## src/rtl/oup_hex_pkg.sv

```systemverilog
// Shared definitions for the HEX0-HEX5 display slave: register map, CTRL field
// positions and the seven-segment glyph table.
package oup_hex_pkg;

    typedef logic [7:0] seg_t;

    localparam int NUM_DIGITS = 6;

    localparam logic [2:0] REG_CTRL   = 3'd0;
    localparam logic [2:0] REG_VALUE  = 3'd1;
    localparam logic [2:0] REG_RAW_LO = 3'd2;
    localparam logic [2:0] REG_RAW_HI = 3'd3;
    localparam logic [2:0] REG_STATUS = 3'd4;

    localparam int CTRL_EN_BIT    = 0;
    localparam int CTRL_RAW_BIT   = 1;
    localparam int CTRL_BLINK_LSB = 8;
    localparam int CTRL_DP_LSB    = 16;

    localparam logic [31:0] CTRL_MASK = 32'h003F_3F03;

    // Active-high {dp,g,f,e,d,c,b,a}; dp is always off here.
    function automatic seg_t hex_seg(input logic [3:0] nib);
        seg_t s;
        case (nib)
            4'h0: s = 8'h3F;
            4'h1: s = 8'h06;
            4'h2: s = 8'h5B;
            4'h3: s = 8'h4F;
            4'h4: s = 8'h66;
            4'h5: s = 8'h6D;
            4'h6: s = 8'h7D;
            4'h7: s = 8'h07;
            4'h8: s = 8'h7F;
            4'h9: s = 8'h6F;
            4'hA: s = 8'h77;
            4'hB: s = 8'h7C;
            4'hC: s = 8'h39;
            4'hD: s = 8'h5E;
            4'hE: s = 8'h79;
            default: s = 8'h71;
        endcase
        return s;
    endfunction

endpackage

```

## src/rtl/oup_hex_display_if.sv

```systemverilog
// Wishbone classic bus bundle between the NEORV32 external bus and the display slave.
interface oup_hex_display_if;
    logic        wb_cyc_i;
    logic        wb_stb_i;
    logic        wb_we_i;
    logic [31:0] wb_adr_i;
    logic [3:0]  wb_sel_i;
    logic [31:0] wb_dat_i;
    logic [31:0] wb_dat_o;
    logic        wb_ack_o;
    logic        wb_err_o;

    modport slave (
        input  wb_cyc_i, wb_stb_i, wb_we_i, wb_adr_i, wb_sel_i, wb_dat_i,
        output wb_dat_o, wb_ack_o, wb_err_o
    );

    modport master (
        output wb_cyc_i, wb_stb_i, wb_we_i, wb_adr_i, wb_sel_i, wb_dat_i,
        input  wb_dat_o, wb_ack_o, wb_err_o
    );
endinterface

```

## src/rtl/oup_hex_decode.sv

```systemverilog
// Combinational nibble to seven-segment glyph (active-high, dp clear).
module oup_hex_decode
    import oup_hex_pkg::*;
(
    input  logic [3:0] nib_i,
    output seg_t       seg_o
);
    assign seg_o = hex_seg(nib_i);
endmodule

```

## src/rtl/oup_hex_display.sv

```systemverilog
// Wishbone classic slave driving the six DE10-Lite seven-segment displays with
// hex/raw modes, per-digit blink and decimal-point masks, active-low outputs.
module oup_hex_display
    import oup_hex_pkg::*;
#(
    parameter int CLK_HZ   = 50_000_000,
    parameter int BLINK_HZ = 2
) (
    input  logic                 clk_sys_i,
    input  logic                 rst_i,
    oup_hex_display_if.slave     wb,
    output logic [5:0][7:0]      hex_o
);
    localparam int HALF  = CLK_HZ / (2 * BLINK_HZ);
    localparam int CNT_W = $clog2(HALF);
    localparam logic [CNT_W-1:0] CNT_LAST = CNT_W'(HALF - 1);

    logic [31:0]      ctrl_q, ctrl_d;
    logic [23:0]      value_q, value_d;
    logic [31:0]      raw_lo_q, raw_lo_d;
    logic [15:0]      raw_hi_q, raw_hi_d;
    logic [CNT_W-1:0] cnt_q, cnt_d;
    logic             phase_q, phase_d;
    logic             ack_q, ack_d;
    logic             err_q, err_d;
    logic [31:0]      dat_q, dat_d;
    logic [5:0][7:0]  hex_q, hex_d;

    seg_t [5:0]       glyph;
    logic [47:0]      raw_all;
    logic [2:0]       idx;
    logic             req;
    logic [31:0]      rdata;
    logic             adr_unused;

    function automatic logic [31:0] merge_lanes(input logic [31:0] old_v,
                                                input logic [31:0] new_v,
                                                input logic [3:0]  sel);
        logic [31:0] r;
        for (int b = 0; b < 4; b++) begin
            r[8*b +: 8] = sel[b] ? new_v[8*b +: 8] : old_v[8*b +: 8];
        end
        return r;
    endfunction

    for (genvar d = 0; d < NUM_DIGITS; d++) begin : g_dec
        oup_hex_decode u_dec (
            .nib_i (value_q[4*d +: 4]),
            .seg_o (glyph[d])
        );
    end

    assign idx        = wb.wb_adr_i[4:2];
    assign adr_unused = ^{wb.wb_adr_i[31:5], wb.wb_adr_i[1:0]};
    assign req        = wb.wb_cyc_i & wb.wb_stb_i & ~ack_q & ~err_q;
    assign raw_all    = {raw_hi_q, raw_lo_q};

    always_comb begin
        rdata = 32'h0;
        case (idx)
            REG_CTRL:   rdata = ctrl_q;
            REG_VALUE:  rdata = {8'h00, value_q};
            REG_RAW_LO: rdata = raw_lo_q;
            REG_RAW_HI: rdata = {16'h0000, raw_hi_q};
            REG_STATUS: rdata = {31'h0, phase_q};
            default:    rdata = 32'h0;
        endcase
    end

    always_comb begin
        ctrl_d   = ctrl_q;
        value_d  = value_q;
        raw_lo_d = raw_lo_q;
        raw_hi_d = raw_hi_q;
        ack_d    = 1'b0;
        err_d    = 1'b0;
        dat_d    = 32'h0;
        phase_d  = phase_q;
        cnt_d    = cnt_q + 1'b1;

        if (cnt_q == CNT_LAST) begin
            cnt_d   = '0;
            phase_d = ~phase_q;
        end

        if (req) begin
            if (idx <= REG_STATUS) begin
                ack_d = 1'b1;
                if (wb.wb_we_i) begin
                    case (idx)
                        REG_CTRL:   ctrl_d   = merge_lanes(ctrl_q, wb.wb_dat_i, wb.wb_sel_i) & CTRL_MASK;
                        REG_VALUE:  value_d  = merge_lanes({8'h00, value_q}, wb.wb_dat_i, wb.wb_sel_i) & 32'h00FF_FFFF;
                        REG_RAW_LO: raw_lo_d = merge_lanes(raw_lo_q, wb.wb_dat_i, wb.wb_sel_i);
                        REG_RAW_HI: raw_hi_d = merge_lanes({16'h0000, raw_hi_q}, wb.wb_dat_i, wb.wb_sel_i) & 32'h0000_FFFF;
                        default: ;
                    endcase
                end else begin
                    dat_d = rdata;
                end
            end else begin
                err_d = 1'b1;
            end
        end

        // Segment outputs are built from the registered state, so they trail a write by one cycle.
        for (int d = 0; d < NUM_DIGITS; d++) begin
            if (ctrl_q[CTRL_RAW_BIT]) begin
                hex_d[d] = ~raw_all[8*d +: 8];
            end else begin
                hex_d[d] = ~{ctrl_q[CTRL_DP_LSB + d], glyph[d][6:0]};
            end
            if (!ctrl_q[CTRL_EN_BIT] || (ctrl_q[CTRL_BLINK_LSB + d] && phase_q)) begin
                hex_d[d] = 8'hFF;
            end
        end
    end

    always_ff @(posedge clk_sys_i) begin
        if (rst_i) begin
            ctrl_q   <= '0;
            value_q  <= '0;
            raw_lo_q <= '0;
            raw_hi_q <= '0;
            cnt_q    <= '0;
            phase_q  <= 1'b0;
            ack_q    <= 1'b0;
            err_q    <= 1'b0;
            dat_q    <= '0;
            hex_q    <= {NUM_DIGITS{8'hFF}};
        end else begin
            ctrl_q   <= ctrl_d;
            value_q  <= value_d;
            raw_lo_q <= raw_lo_d;
            raw_hi_q <= raw_hi_d;
            cnt_q    <= cnt_d;
            phase_q  <= phase_d;
            ack_q    <= ack_d;
            err_q    <= err_d;
            dat_q    <= dat_d;
            hex_q    <= hex_d;
        end
    end

    assign wb.wb_ack_o = ack_q;
    assign wb.wb_err_o = err_q;
    assign wb.wb_dat_o = dat_q;
    assign hex_o       = hex_q;

endmodule

```

## src/flat_wrapper.sv

```systemverilog
// flat-port wrapper written by rule: the top's interface ports become plain ports
module oup_hex_display_flat import oup_hex_pkg::*;
#(
    parameter int CLK_HZ   = 50_000_000,
    parameter int BLINK_HZ = 2
)
  (clk_sys_i, rst_i, hex_o, wb_wb_cyc_i, wb_wb_stb_i, wb_wb_we_i, wb_wb_adr_i, wb_wb_sel_i, wb_wb_dat_i, wb_wb_dat_o, wb_wb_ack_o, wb_wb_err_o);
  oup_hex_display_if wb_i ();
  input  logic clk_sys_i;
  input  logic rst_i;
  output logic [5:0][7:0] hex_o;
  input wire logic [$bits(wb_i.wb_cyc_i)-1:0] wb_wb_cyc_i;
  input wire logic [$bits(wb_i.wb_stb_i)-1:0] wb_wb_stb_i;
  input wire logic [$bits(wb_i.wb_we_i)-1:0] wb_wb_we_i;
  input wire logic [$bits(wb_i.wb_adr_i)-1:0] wb_wb_adr_i;
  input wire logic [$bits(wb_i.wb_sel_i)-1:0] wb_wb_sel_i;
  input wire logic [$bits(wb_i.wb_dat_i)-1:0] wb_wb_dat_i;
  output wire logic [$bits(wb_i.wb_dat_o)-1:0] wb_wb_dat_o;
  output wire logic [$bits(wb_i.wb_ack_o)-1:0] wb_wb_ack_o;
  output wire logic [$bits(wb_i.wb_err_o)-1:0] wb_wb_err_o;
  assign wb_i.wb_cyc_i = wb_wb_cyc_i;
  assign wb_i.wb_stb_i = wb_wb_stb_i;
  assign wb_i.wb_we_i = wb_wb_we_i;
  assign wb_i.wb_adr_i = wb_wb_adr_i;
  assign wb_i.wb_sel_i = wb_wb_sel_i;
  assign wb_i.wb_dat_i = wb_wb_dat_i;
  assign wb_wb_dat_o = wb_i.wb_dat_o;
  assign wb_wb_ack_o = wb_i.wb_ack_o;
  assign wb_wb_err_o = wb_i.wb_err_o;
  oup_hex_display #(.CLK_HZ(CLK_HZ), .BLINK_HZ(BLINK_HZ)) u_core (.clk_sys_i(clk_sys_i), .rst_i(rst_i), .wb(wb_i), .hex_o(hex_o));
endmodule
```

## config.mk

```make
export PLATFORM = asap7
export DESIGN_NAME = oup_hex_display_flat
export DESIGN_NICKNAME = d
export VERILOG_FILES = /design/src/rtl/oup_hex_pkg.sv /design/src/rtl/oup_hex_display_if.sv /design/src/rtl/oup_hex_decode.sv /design/src/rtl/oup_hex_display.sv /design/src/flat_wrapper.sv
export SDC_FILE = /design/constraint.sdc
export NUM_CORES = 1
export LEC_CHECK = 0
export BUFFER_PORTS_ARGS = -buffer_cell BUFx2_ASAP7_75t_R
export CAP_MARGIN = 20
export CORE_ASPECT_RATIO = 1.1
export CORE_MARGIN = 2
export CORE_UTILIZATION = 50
export CORNER = BC
export DETAILED_ROUTE_END_ITERATION = 10
export PLACE_DENSITY = 0.75
export SYNTH_ARGS = -nofsm -noshare
export SYNTH_HDL_FRONTEND = slang
export SYNTH_SLANG_ARGS = --single-unit
export TNS_END_PERCENT = 100
```

## constraint.sdc

```tcl
# times in ps, capacitances in fF
create_clock -name clk_sys_i -period 572 [get_ports clk_sys_i]
set_clock_uncertainty 15 [all_clocks]
set_input_delay 28.6 -clock clk_sys_i [delete_from_list [all_inputs] [get_ports clk_sys_i]]
set_output_delay 28.6 -clock clk_sys_i [all_outputs]
set_load 1 [all_outputs]
```

==> out/qor.yml, run 1 <==
outcome:
  outcome: "finished clean"
timing:
  setup_viol: 0
  min_period_ps: 348
  slew_violations: 0
  hold_violations: 0
  slew_headroom_pct: 32.5
  rsz0062_at_grt: "no"
  setup_tns_ps: 0
  finalCritPeriodShare_pct: 60.9
  fmax_ghz: 2.87
  max_slew.worst_pin.slew_ps: 216
grt:
  grt_pass1_wl_mm: 5.50
  grt_use_total_pct: 8.84
  grt_max_degree: 68
  gr-total-overflow: 0
  grt_pass1_vias: 10900
logic_synthesis:
  ys_types: 38
  ys_seq_elements: 235
  yosysWarningCount: 1
  syn_avg_cell_area_um2: 0.126
  ys_seq_area_share_pct: 43.7
  synthArstFlopShare_pct: 0
  synth.cell_area_um2: 157
  synth_ff_type: "DFFHQNx1"
  synthCells: 1248
  synth_nets: 1321
route:
  ant_nets: 0
  routedWlPerCell_um: 2.18
  vias: 11900
  wl_mm: 3.58
  drt_iter0_markers: 348
  drc: 0
  detail_route.vias_per_cell: 7.22
  detail_route.first_pass.iterations: 4
floorplanning:
  initial_core_util_pct: 50.9
  dieWidth_um: 20.9
  die_y_um: 22.6
  die-area_um2: 472
  core-area_um2: 308
  row_count: 68
  pin_count: 155
critical_path:
  end_kind: "register"
  timing.rr.start: "u_core.wb.wb_ack_o$_SDFF_PP0_"
  reg2reg_depth: 7
  rr_endpoint: "u_core.raw_lo_q[29]$_SDFFE_PP0P_"
  cp.arrival_ps: 399
  reg2reg_slack_ps: 272
  crit_top_cell: "BUFx2"
  path_class: "primary input to register"
  cpPeakStageDelay_ps: 91
  path_cells: "BUFx2 > BUFx2 > INVx1 > OR3x1 > NOR2x1 > NAND2x1 > OA211x2 > BUFx2 > BUFx2"
  crit_family: "simple AND/OR/NAND/NOR gates"
  required_ps: 623
  crit_path_max_fanout: 27
  critPathLaunchType: "primary input"
  critPathSlowestCell: "NOR2x1"
  cp_num_buf_inv: 5
final_layout:
  finish.net_count: 1560
  drive_gt1_share_pct: 41.4
  diodes: 0
  area_growth_pct: 17.0
cts:
  cts_setup_buffers: 0
  cts_sinks: 235
  cts_max_level: 1
  clk_pin_slew_ps: 12
  clk_latency_ps: 74
  cts_tree: "built"
  cts_buffer_depth: 3
  cts_buffers: 27
  postCtsHoldBufs: 155
  cts-root-buf: "BUFx4"
  cts_resized: 0
worst_hold_path:
  holdPathEnd: "u_core.raw_lo_q[22]$_SDFFE_PP0P_"
  hold_depth: 5
  hold_start: "wb_wb_dat_i[22]"
  hp-class: "primary input to register"
place:
  gp_congestion: 0.582
  dpl.hpwl_mm: 2.50
  io_buffer_count: 125
job:
  maxCapViolations: 0
pwr:
  power.leakage_nw: 125
  peakVddDrop_v: 0.00213
  fin_total_pwr_mw: 1.26
  powerDensity_nw_per_um2: 6840
-- layer usage --
| layer | part of all wire (%) | up-vias | global-route usage [%] | wire length, um |
|---|---|---|---|---|
| M7 | 0.11 | - | 0.108 | 4 |
| M6 | 0 | 2 | 0.0131 | 0 |
| M5 | 3.5 | 2 | 2.24 | 126 |
| M4 | 12 | 126 | 2.63 | 435 |
| M3 | 49 | 792 | 18.2 | 1740 |
| M2 | 36 | 6276 | 19.7 | 1270 |
| M1 | - | 4664 | - | - |
-- where the power goes --
group	switching, mW	internal, mW	leakage [nW]
clock network	0.221	0.324	6.36
registers	0.00359	0.626	35.4
logic	0.0433	0.0367	83.6
total	0.268	0.987	125
-- worst max path at each step --
stage | start | endpoint | slack (ps) | depth (start not counted)
after floorplan | u_core.cnt_q[0]$_SDFF_PP0_ | u_core.cnt_q[21]$_SDFF_PP0_ | 316 | 6
after global placement | wb_wb_adr_i[3] | u_core.raw_lo_q[26]$_SDFFE_PP0P_ | 195 | 6
after detailed placement | wb_wb_adr_i[3] | u_core.raw_lo_q[30]$_SDFFE_PP0P_ | 190 | 6
after CTS | wb_wb_adr_i[3] | u_core.raw_lo_q[30]$_SDFFE_PP0P_ | 244 | 9
after global routing | wb_wb_adr_i[3] | u_core.raw_lo_q[29]$_SDFFE_PP0P_ | 228 | 9
final | wb_wb_adr_i[3] | u_core.raw_lo_q[29]$_SDFFE_PP0P_ | 224 | 9
-- placed cells by master (no fill, tap or decap), types with 34 or more instances in the layout --
cell,count
AND3x1,34
OR3x1,63
INVx1,218
BUFx2,290
AO21x1,110
OA211x2,140
DFFHQNx1,234
AND2x2,34
NAND2x1,114
-- cell type report --
cell class / instances / area [um^2]
clock inverters: 2 / 0.146
well taps: 136 / 3.97
multi-input cells: 703 / 72.0
inverters: 236 / 10.8
repair buffers: 284 / 20.8
clock buffers: 46 / 7.28
flip-flops and latches: 235 / 68.5
fillers: 1612 / 125
-- tightest hold or removal path: cells and delay by family --
kind            cells  cell delay [ps]
buf+inv             4               53
compound gates      1               21
-- kinds of logic (layout without fill, tap and decap cells) --
group,count (synthesis),in the layout,synth area share (%)
and+or+nand+nor,350,350,21.0
AOI/OAI and AO/OA,344,344,24.1
buffers and inverters,310,568,10.4
DFF,235,235,43.7
xor gates and xnor gates,5,5,0.520
adders and majority gates,4,4,0.335
-- state kept, by name (all words and copies together) (netlist names) --
name / cells
u_core.g_dec.u_dec.seg_o: 42
u_core.wb.wb_ack_o: 1
u_core.cnt_q: 24
u_core.raw_lo_q: 32
u_core.ctrl_q: 14
u_core.wb.wb_dat_o: 32
u_core.wb.wb_err_o: 1
u_core.value_q: 24
u_core.phase_q: 1
u_core.hex_o: 48
u_core.raw_hi_q: 16
-- cell usage after synthesis, types with 12 or more instances --
| master | instances | area share [%] |
|---|---|---|
| OR4x1 | 13 | 0.85 |
| NOR2x1 | 29 | 1.6 |
| DFFHQNx1 | 235 | 44 |
| AND2x2 | 34 | 1.9 |
| OR3x1 | 63 | 3.5 |
| AND3x1 | 34 | 1.9 |
| OA211x2 | 140 | 10 |
| BUFx3 | 12 | 0.67 |
| BUFx2 | 62 | 2.9 |
| OA21x2 | 29 | 1.9 |
| NAND3x1 | 16 | 1.6 |
| INVx1 | 218 | 6.1 |
| AO21x1 | 110 | 6.1 |
| OR2x2 | 26 | 1.4 |
| OAI21x1 | 12 | 0.89 |
| NAND2x1 | 114 | 6.4 |
-- per-stage QoR --
step / hold WS [ps] / util, % / setup slack, ps / std cells / cell area (um^2)
after global placement: 21.6 / 53.4 / 195 / 1437 / 165
after detailed placement: 21.8 / 53.4 / 190 / 1437 / 165
after CTS: 0.169 / 59.5 / 244 / 1640 / 183
after global routing: 0.0784 / 59.5 / 228 / 1642 / 183
after floorplan: 20.9 / - / 316 / 1248 / 157
final: 2.29 / 59.5 / 224 / 1642 / 183
Power figures use the tool's default switching activity.
==> run 2: changes to the inputs <==
--- a/config.mk
+++ b/config.mk
@@ -12,7 +12,7 @@
 export CORE_UTILIZATION = 50
 export CORNER = BC
 export DETAILED_ROUTE_END_ITERATION = 10
-export PLACE_DENSITY = 0.75
+export PLACE_DENSITY = 0.78
 export SYNTH_ARGS = -nofsm -noshare
 export SYNTH_HDL_FRONTEND = slang
 export SYNTH_SLANG_ARGS = --single-unit
==> constraint.sdc (replaced) <==
# times in ps, capacitances in fF
create_clock -name clk_sys_i -period 320 [get_ports clk_sys_i]
set_clock_uncertainty 15 [all_clocks]
set_input_delay 16 -clock clk_sys_i [delete_from_list [all_inputs] [get_ports clk_sys_i]]
set_output_delay 16 -clock clk_sys_i [all_outputs]
set_load 1 [all_outputs]
==> run 2 against run 1 <==
Against the previous run:
- combinational power increased by 99%
- critical path depth decreased by 2
- die area is the same
- total power is 69% higher
- first-iteration DRC count fell by 9.2%
- hold slack improved by 1.4 ps
- via count grew 1.3%
- sequential power grew 78%
- global-route usage is 0.35 points higher
- count of clock-buffer cells in the layout decreased by 6
- clock power is 53% higher
- final area up 2.4%
- critical path type is now register to register
- largest cell class unchanged
==> out/qor.yml, run 2 (same netlist as run 1, synthesis figures left out) <==
outcome:
  outcome: "finished clean"
grt:
  grt_pass1_wl_mm: 5.71
  use_m3_pct: 19.6
  top_usage_layer: "M2"
  m4_usage_pct: 2.26
  use_m2_pct: 20.4
  grt_pass1_vias: 11000
  grt_use_total_pct: 9.18
  gr-total-overflow: 0
  grt_max_degree: 47
route:
  drt_iter0_markers: 316
  route.m4.wl_um: 444
  detail_route.first_pass.iterations: 4
  wl_mm: 3.70
  ant_nets: 0
  vias: 12000
  routedWlPerCell_um: 2.16
  detail_route.vias_per_cell: 7.02
  drc: 0
  dr_wl_m3_mm: 1.85
  wl_m2_mm: 1.29
final_layout:
  finish.net_count: 1635
  layout_commonest_cell: "BUFx2"
  area_growth_pct: 19.8
  largest_register_ffs: 48
  diodes: 0
  layout_common_cells: "BUFx2, DFFHQNx1, INVx1"
  drive_gt1_share_pct: 44.0
  fillers: 1528
pwr:
  powerDensity_nw_per_um2: 11300
  pwr-share-seq_pct: 53.1
  power.leakage_nw: 128
  p_sw_uw: 470
  p_int_mw: 1.65
  swShare_pct: 22.2
  clockPowerShare_pct: 39.4
  peakVddDrop_v: 0.00333
  pwr-share-comb_pct: 7.5
timing:
  fmax_ghz: 3.63
  setup_viol: 0
  setup_tns_ps: 0
  finalCritPeriodShare_pct: 86.0
  slew_headroom_pct: 66.5
  slew_violations: 0
  max_slew.worst_pin.slew_ps: 107
  setup_slack_ps: 44.8
  hold_violations: 0
  min_period_ps: 275
  rsz0062_at_grt: "no"
cts:
  clk_latency_ps: 73
  cts_tree: "built"
  clk_pin_slew_ps: 13
  cts_buffer_depth: 3
  cts-root-buf: "BUFx4"
  cts_sinks: 235
  cts_buffers: 26
  cts_max_level: 1
critical_path:
  reg2reg_depth: 7
  cp.depth: 7
  required_ps: 374
  path_cells: "AND4x2 > AND5x2 > AO21x1 > AO21x1 > INVx2 > OR3x1 > OA211x2"
  cp_num_buf_inv: 1
  cpPeakStageDelay_ps: 59
  cp.arrival_ps: 329
  crit_path_max_fanout: 24
  setup.worst_path.start: "u_core.wb.wb_err_o$_SDFF_PP0_"
  timing.rr.start: "u_core.wb.wb_err_o$_SDFF_PP0_"
  end_kind: "register"
  path_class: "register to register"
  critPathSlowestCell: "AND5x2"
  crit_family: "simple AND/OR/NAND/NOR gates"
  critPathLaunchType: "register"
  crit_top_cell: "AO21x1"
place:
  gp_congestion: 0.597
  dpl_worst_slack_ps: 37.5
  io_buffer_count: 125
  dpl.hpwl_mm: 2.56
worst_hold_path:
  hp-class: "primary input to register"
  hold_start: "wb_wb_dat_i[5]"
  hold_depth: 6
floorplanning:
  die_y_um: 22.6
  die-area_um2: 472
  dieWidth_um: 20.9
  initial_core_util_pct: 50.9
  pin_count: 155
  row_count: 68
  core-area_um2: 308
job:
  maxCapViolations: 0
run 2: cell count changes in the layout (fill, tap and decap cells not counted), sizes merged:
cell	before	now
BUF	330	400
run 2: layout make-up:
| type | instances | area [um^2] | share of cell area, % |
|---|---|---|---|
| clock buffers | 40 | 5.88 | 3.13 |
| clock inverters | 2 | 0.146 | 0.0776 |
| inverters | 236 | 10.8 | 5.73 |
| multi-input cells | 703 | 72.0 | 38.3 |
| flip-flops and latches | 235 | 68.5 | 36.5 |
| well taps | 136 | 3.97 | 2.11 |
| repair buffers | 360 | 26.6 | 14.2 |
run 2: timing repair:
| action | in CTS | in global routing |
|---|---|---|
| endpoints found under the hold margin | 152 | 0 |
| setup buffers | 0 | 0 |
| hold buffers | 219 | 0 |
| gates resized for setup | 0 | 0 |
run 2: tightest hold or removal path, cell delays in order:
cell and delay, ps:
BUFx2 10, BUFx2 12, BUFx2 12, BUFx2 12
BUFx2 16, OA211x2 23
run 2: stage by stage:
| step | hold WS, ps | total power [mW] | cell area (um^2) | std cells | utilization [%] |
|---|---|---|---|---|---|
| finish | 3.73 | 2.12 | 188 | 1712 | 60.9 |
| global route | 1.13 | 2.16 | 188 | 1712 | 60.9 |
| CTS | 0.813 | 2.12 | 188 | 1712 | 60.9 |
| detailed placement | 21.6 | 1.27 | 166 | 1451 | 53.8 |
| global placement | 21.6 | 1.27 | 166 | 1451 | 53.8 |
| floorplan | 12.1 | 1.24 | 157 | 1248 | - |
run 2: power by group through the flow:
| stage | clock network [mW] | logic [mW] | registers, mW |
|---|---|---|---|
| after global routing | 0.875 | 0.165 | 1.12 |
| after global placement | 0 | 0.110 | 1.16 |
| after floorplan | 0 | 0.0826 | 1.16 |
| after CTS | 0.841 | 0.157 | 1.12 |
| after detailed placement | 0 | 0.111 | 1.16 |
| final | 0.836 | 0.159 | 1.12 |
run 2: metal layers:
layer  vias to the layer above  part of all wire, %
M4                         105                   12
M2                        6333                   35
M6                           0                    0
M7                           -                    0
M3                         764                   50
M5                           0                  3.1
M1                        4809                    -
run 2: final timing paths:
path	endpoint	slack, ps
setup / recovery	u_core.g_dec[5].u_dec.seg_o[0]$_DFF_P_	45
hold / removal	u_core.raw_lo_q[5]$_SDFFE_PP0P_	4
setup reg to reg	u_core.g_dec[5].u_dec.seg_o[0]$_DFF_P_	45
hold reg to reg	u_core.wb.wb_dat_o[25]$_SDFF_PP0_	20
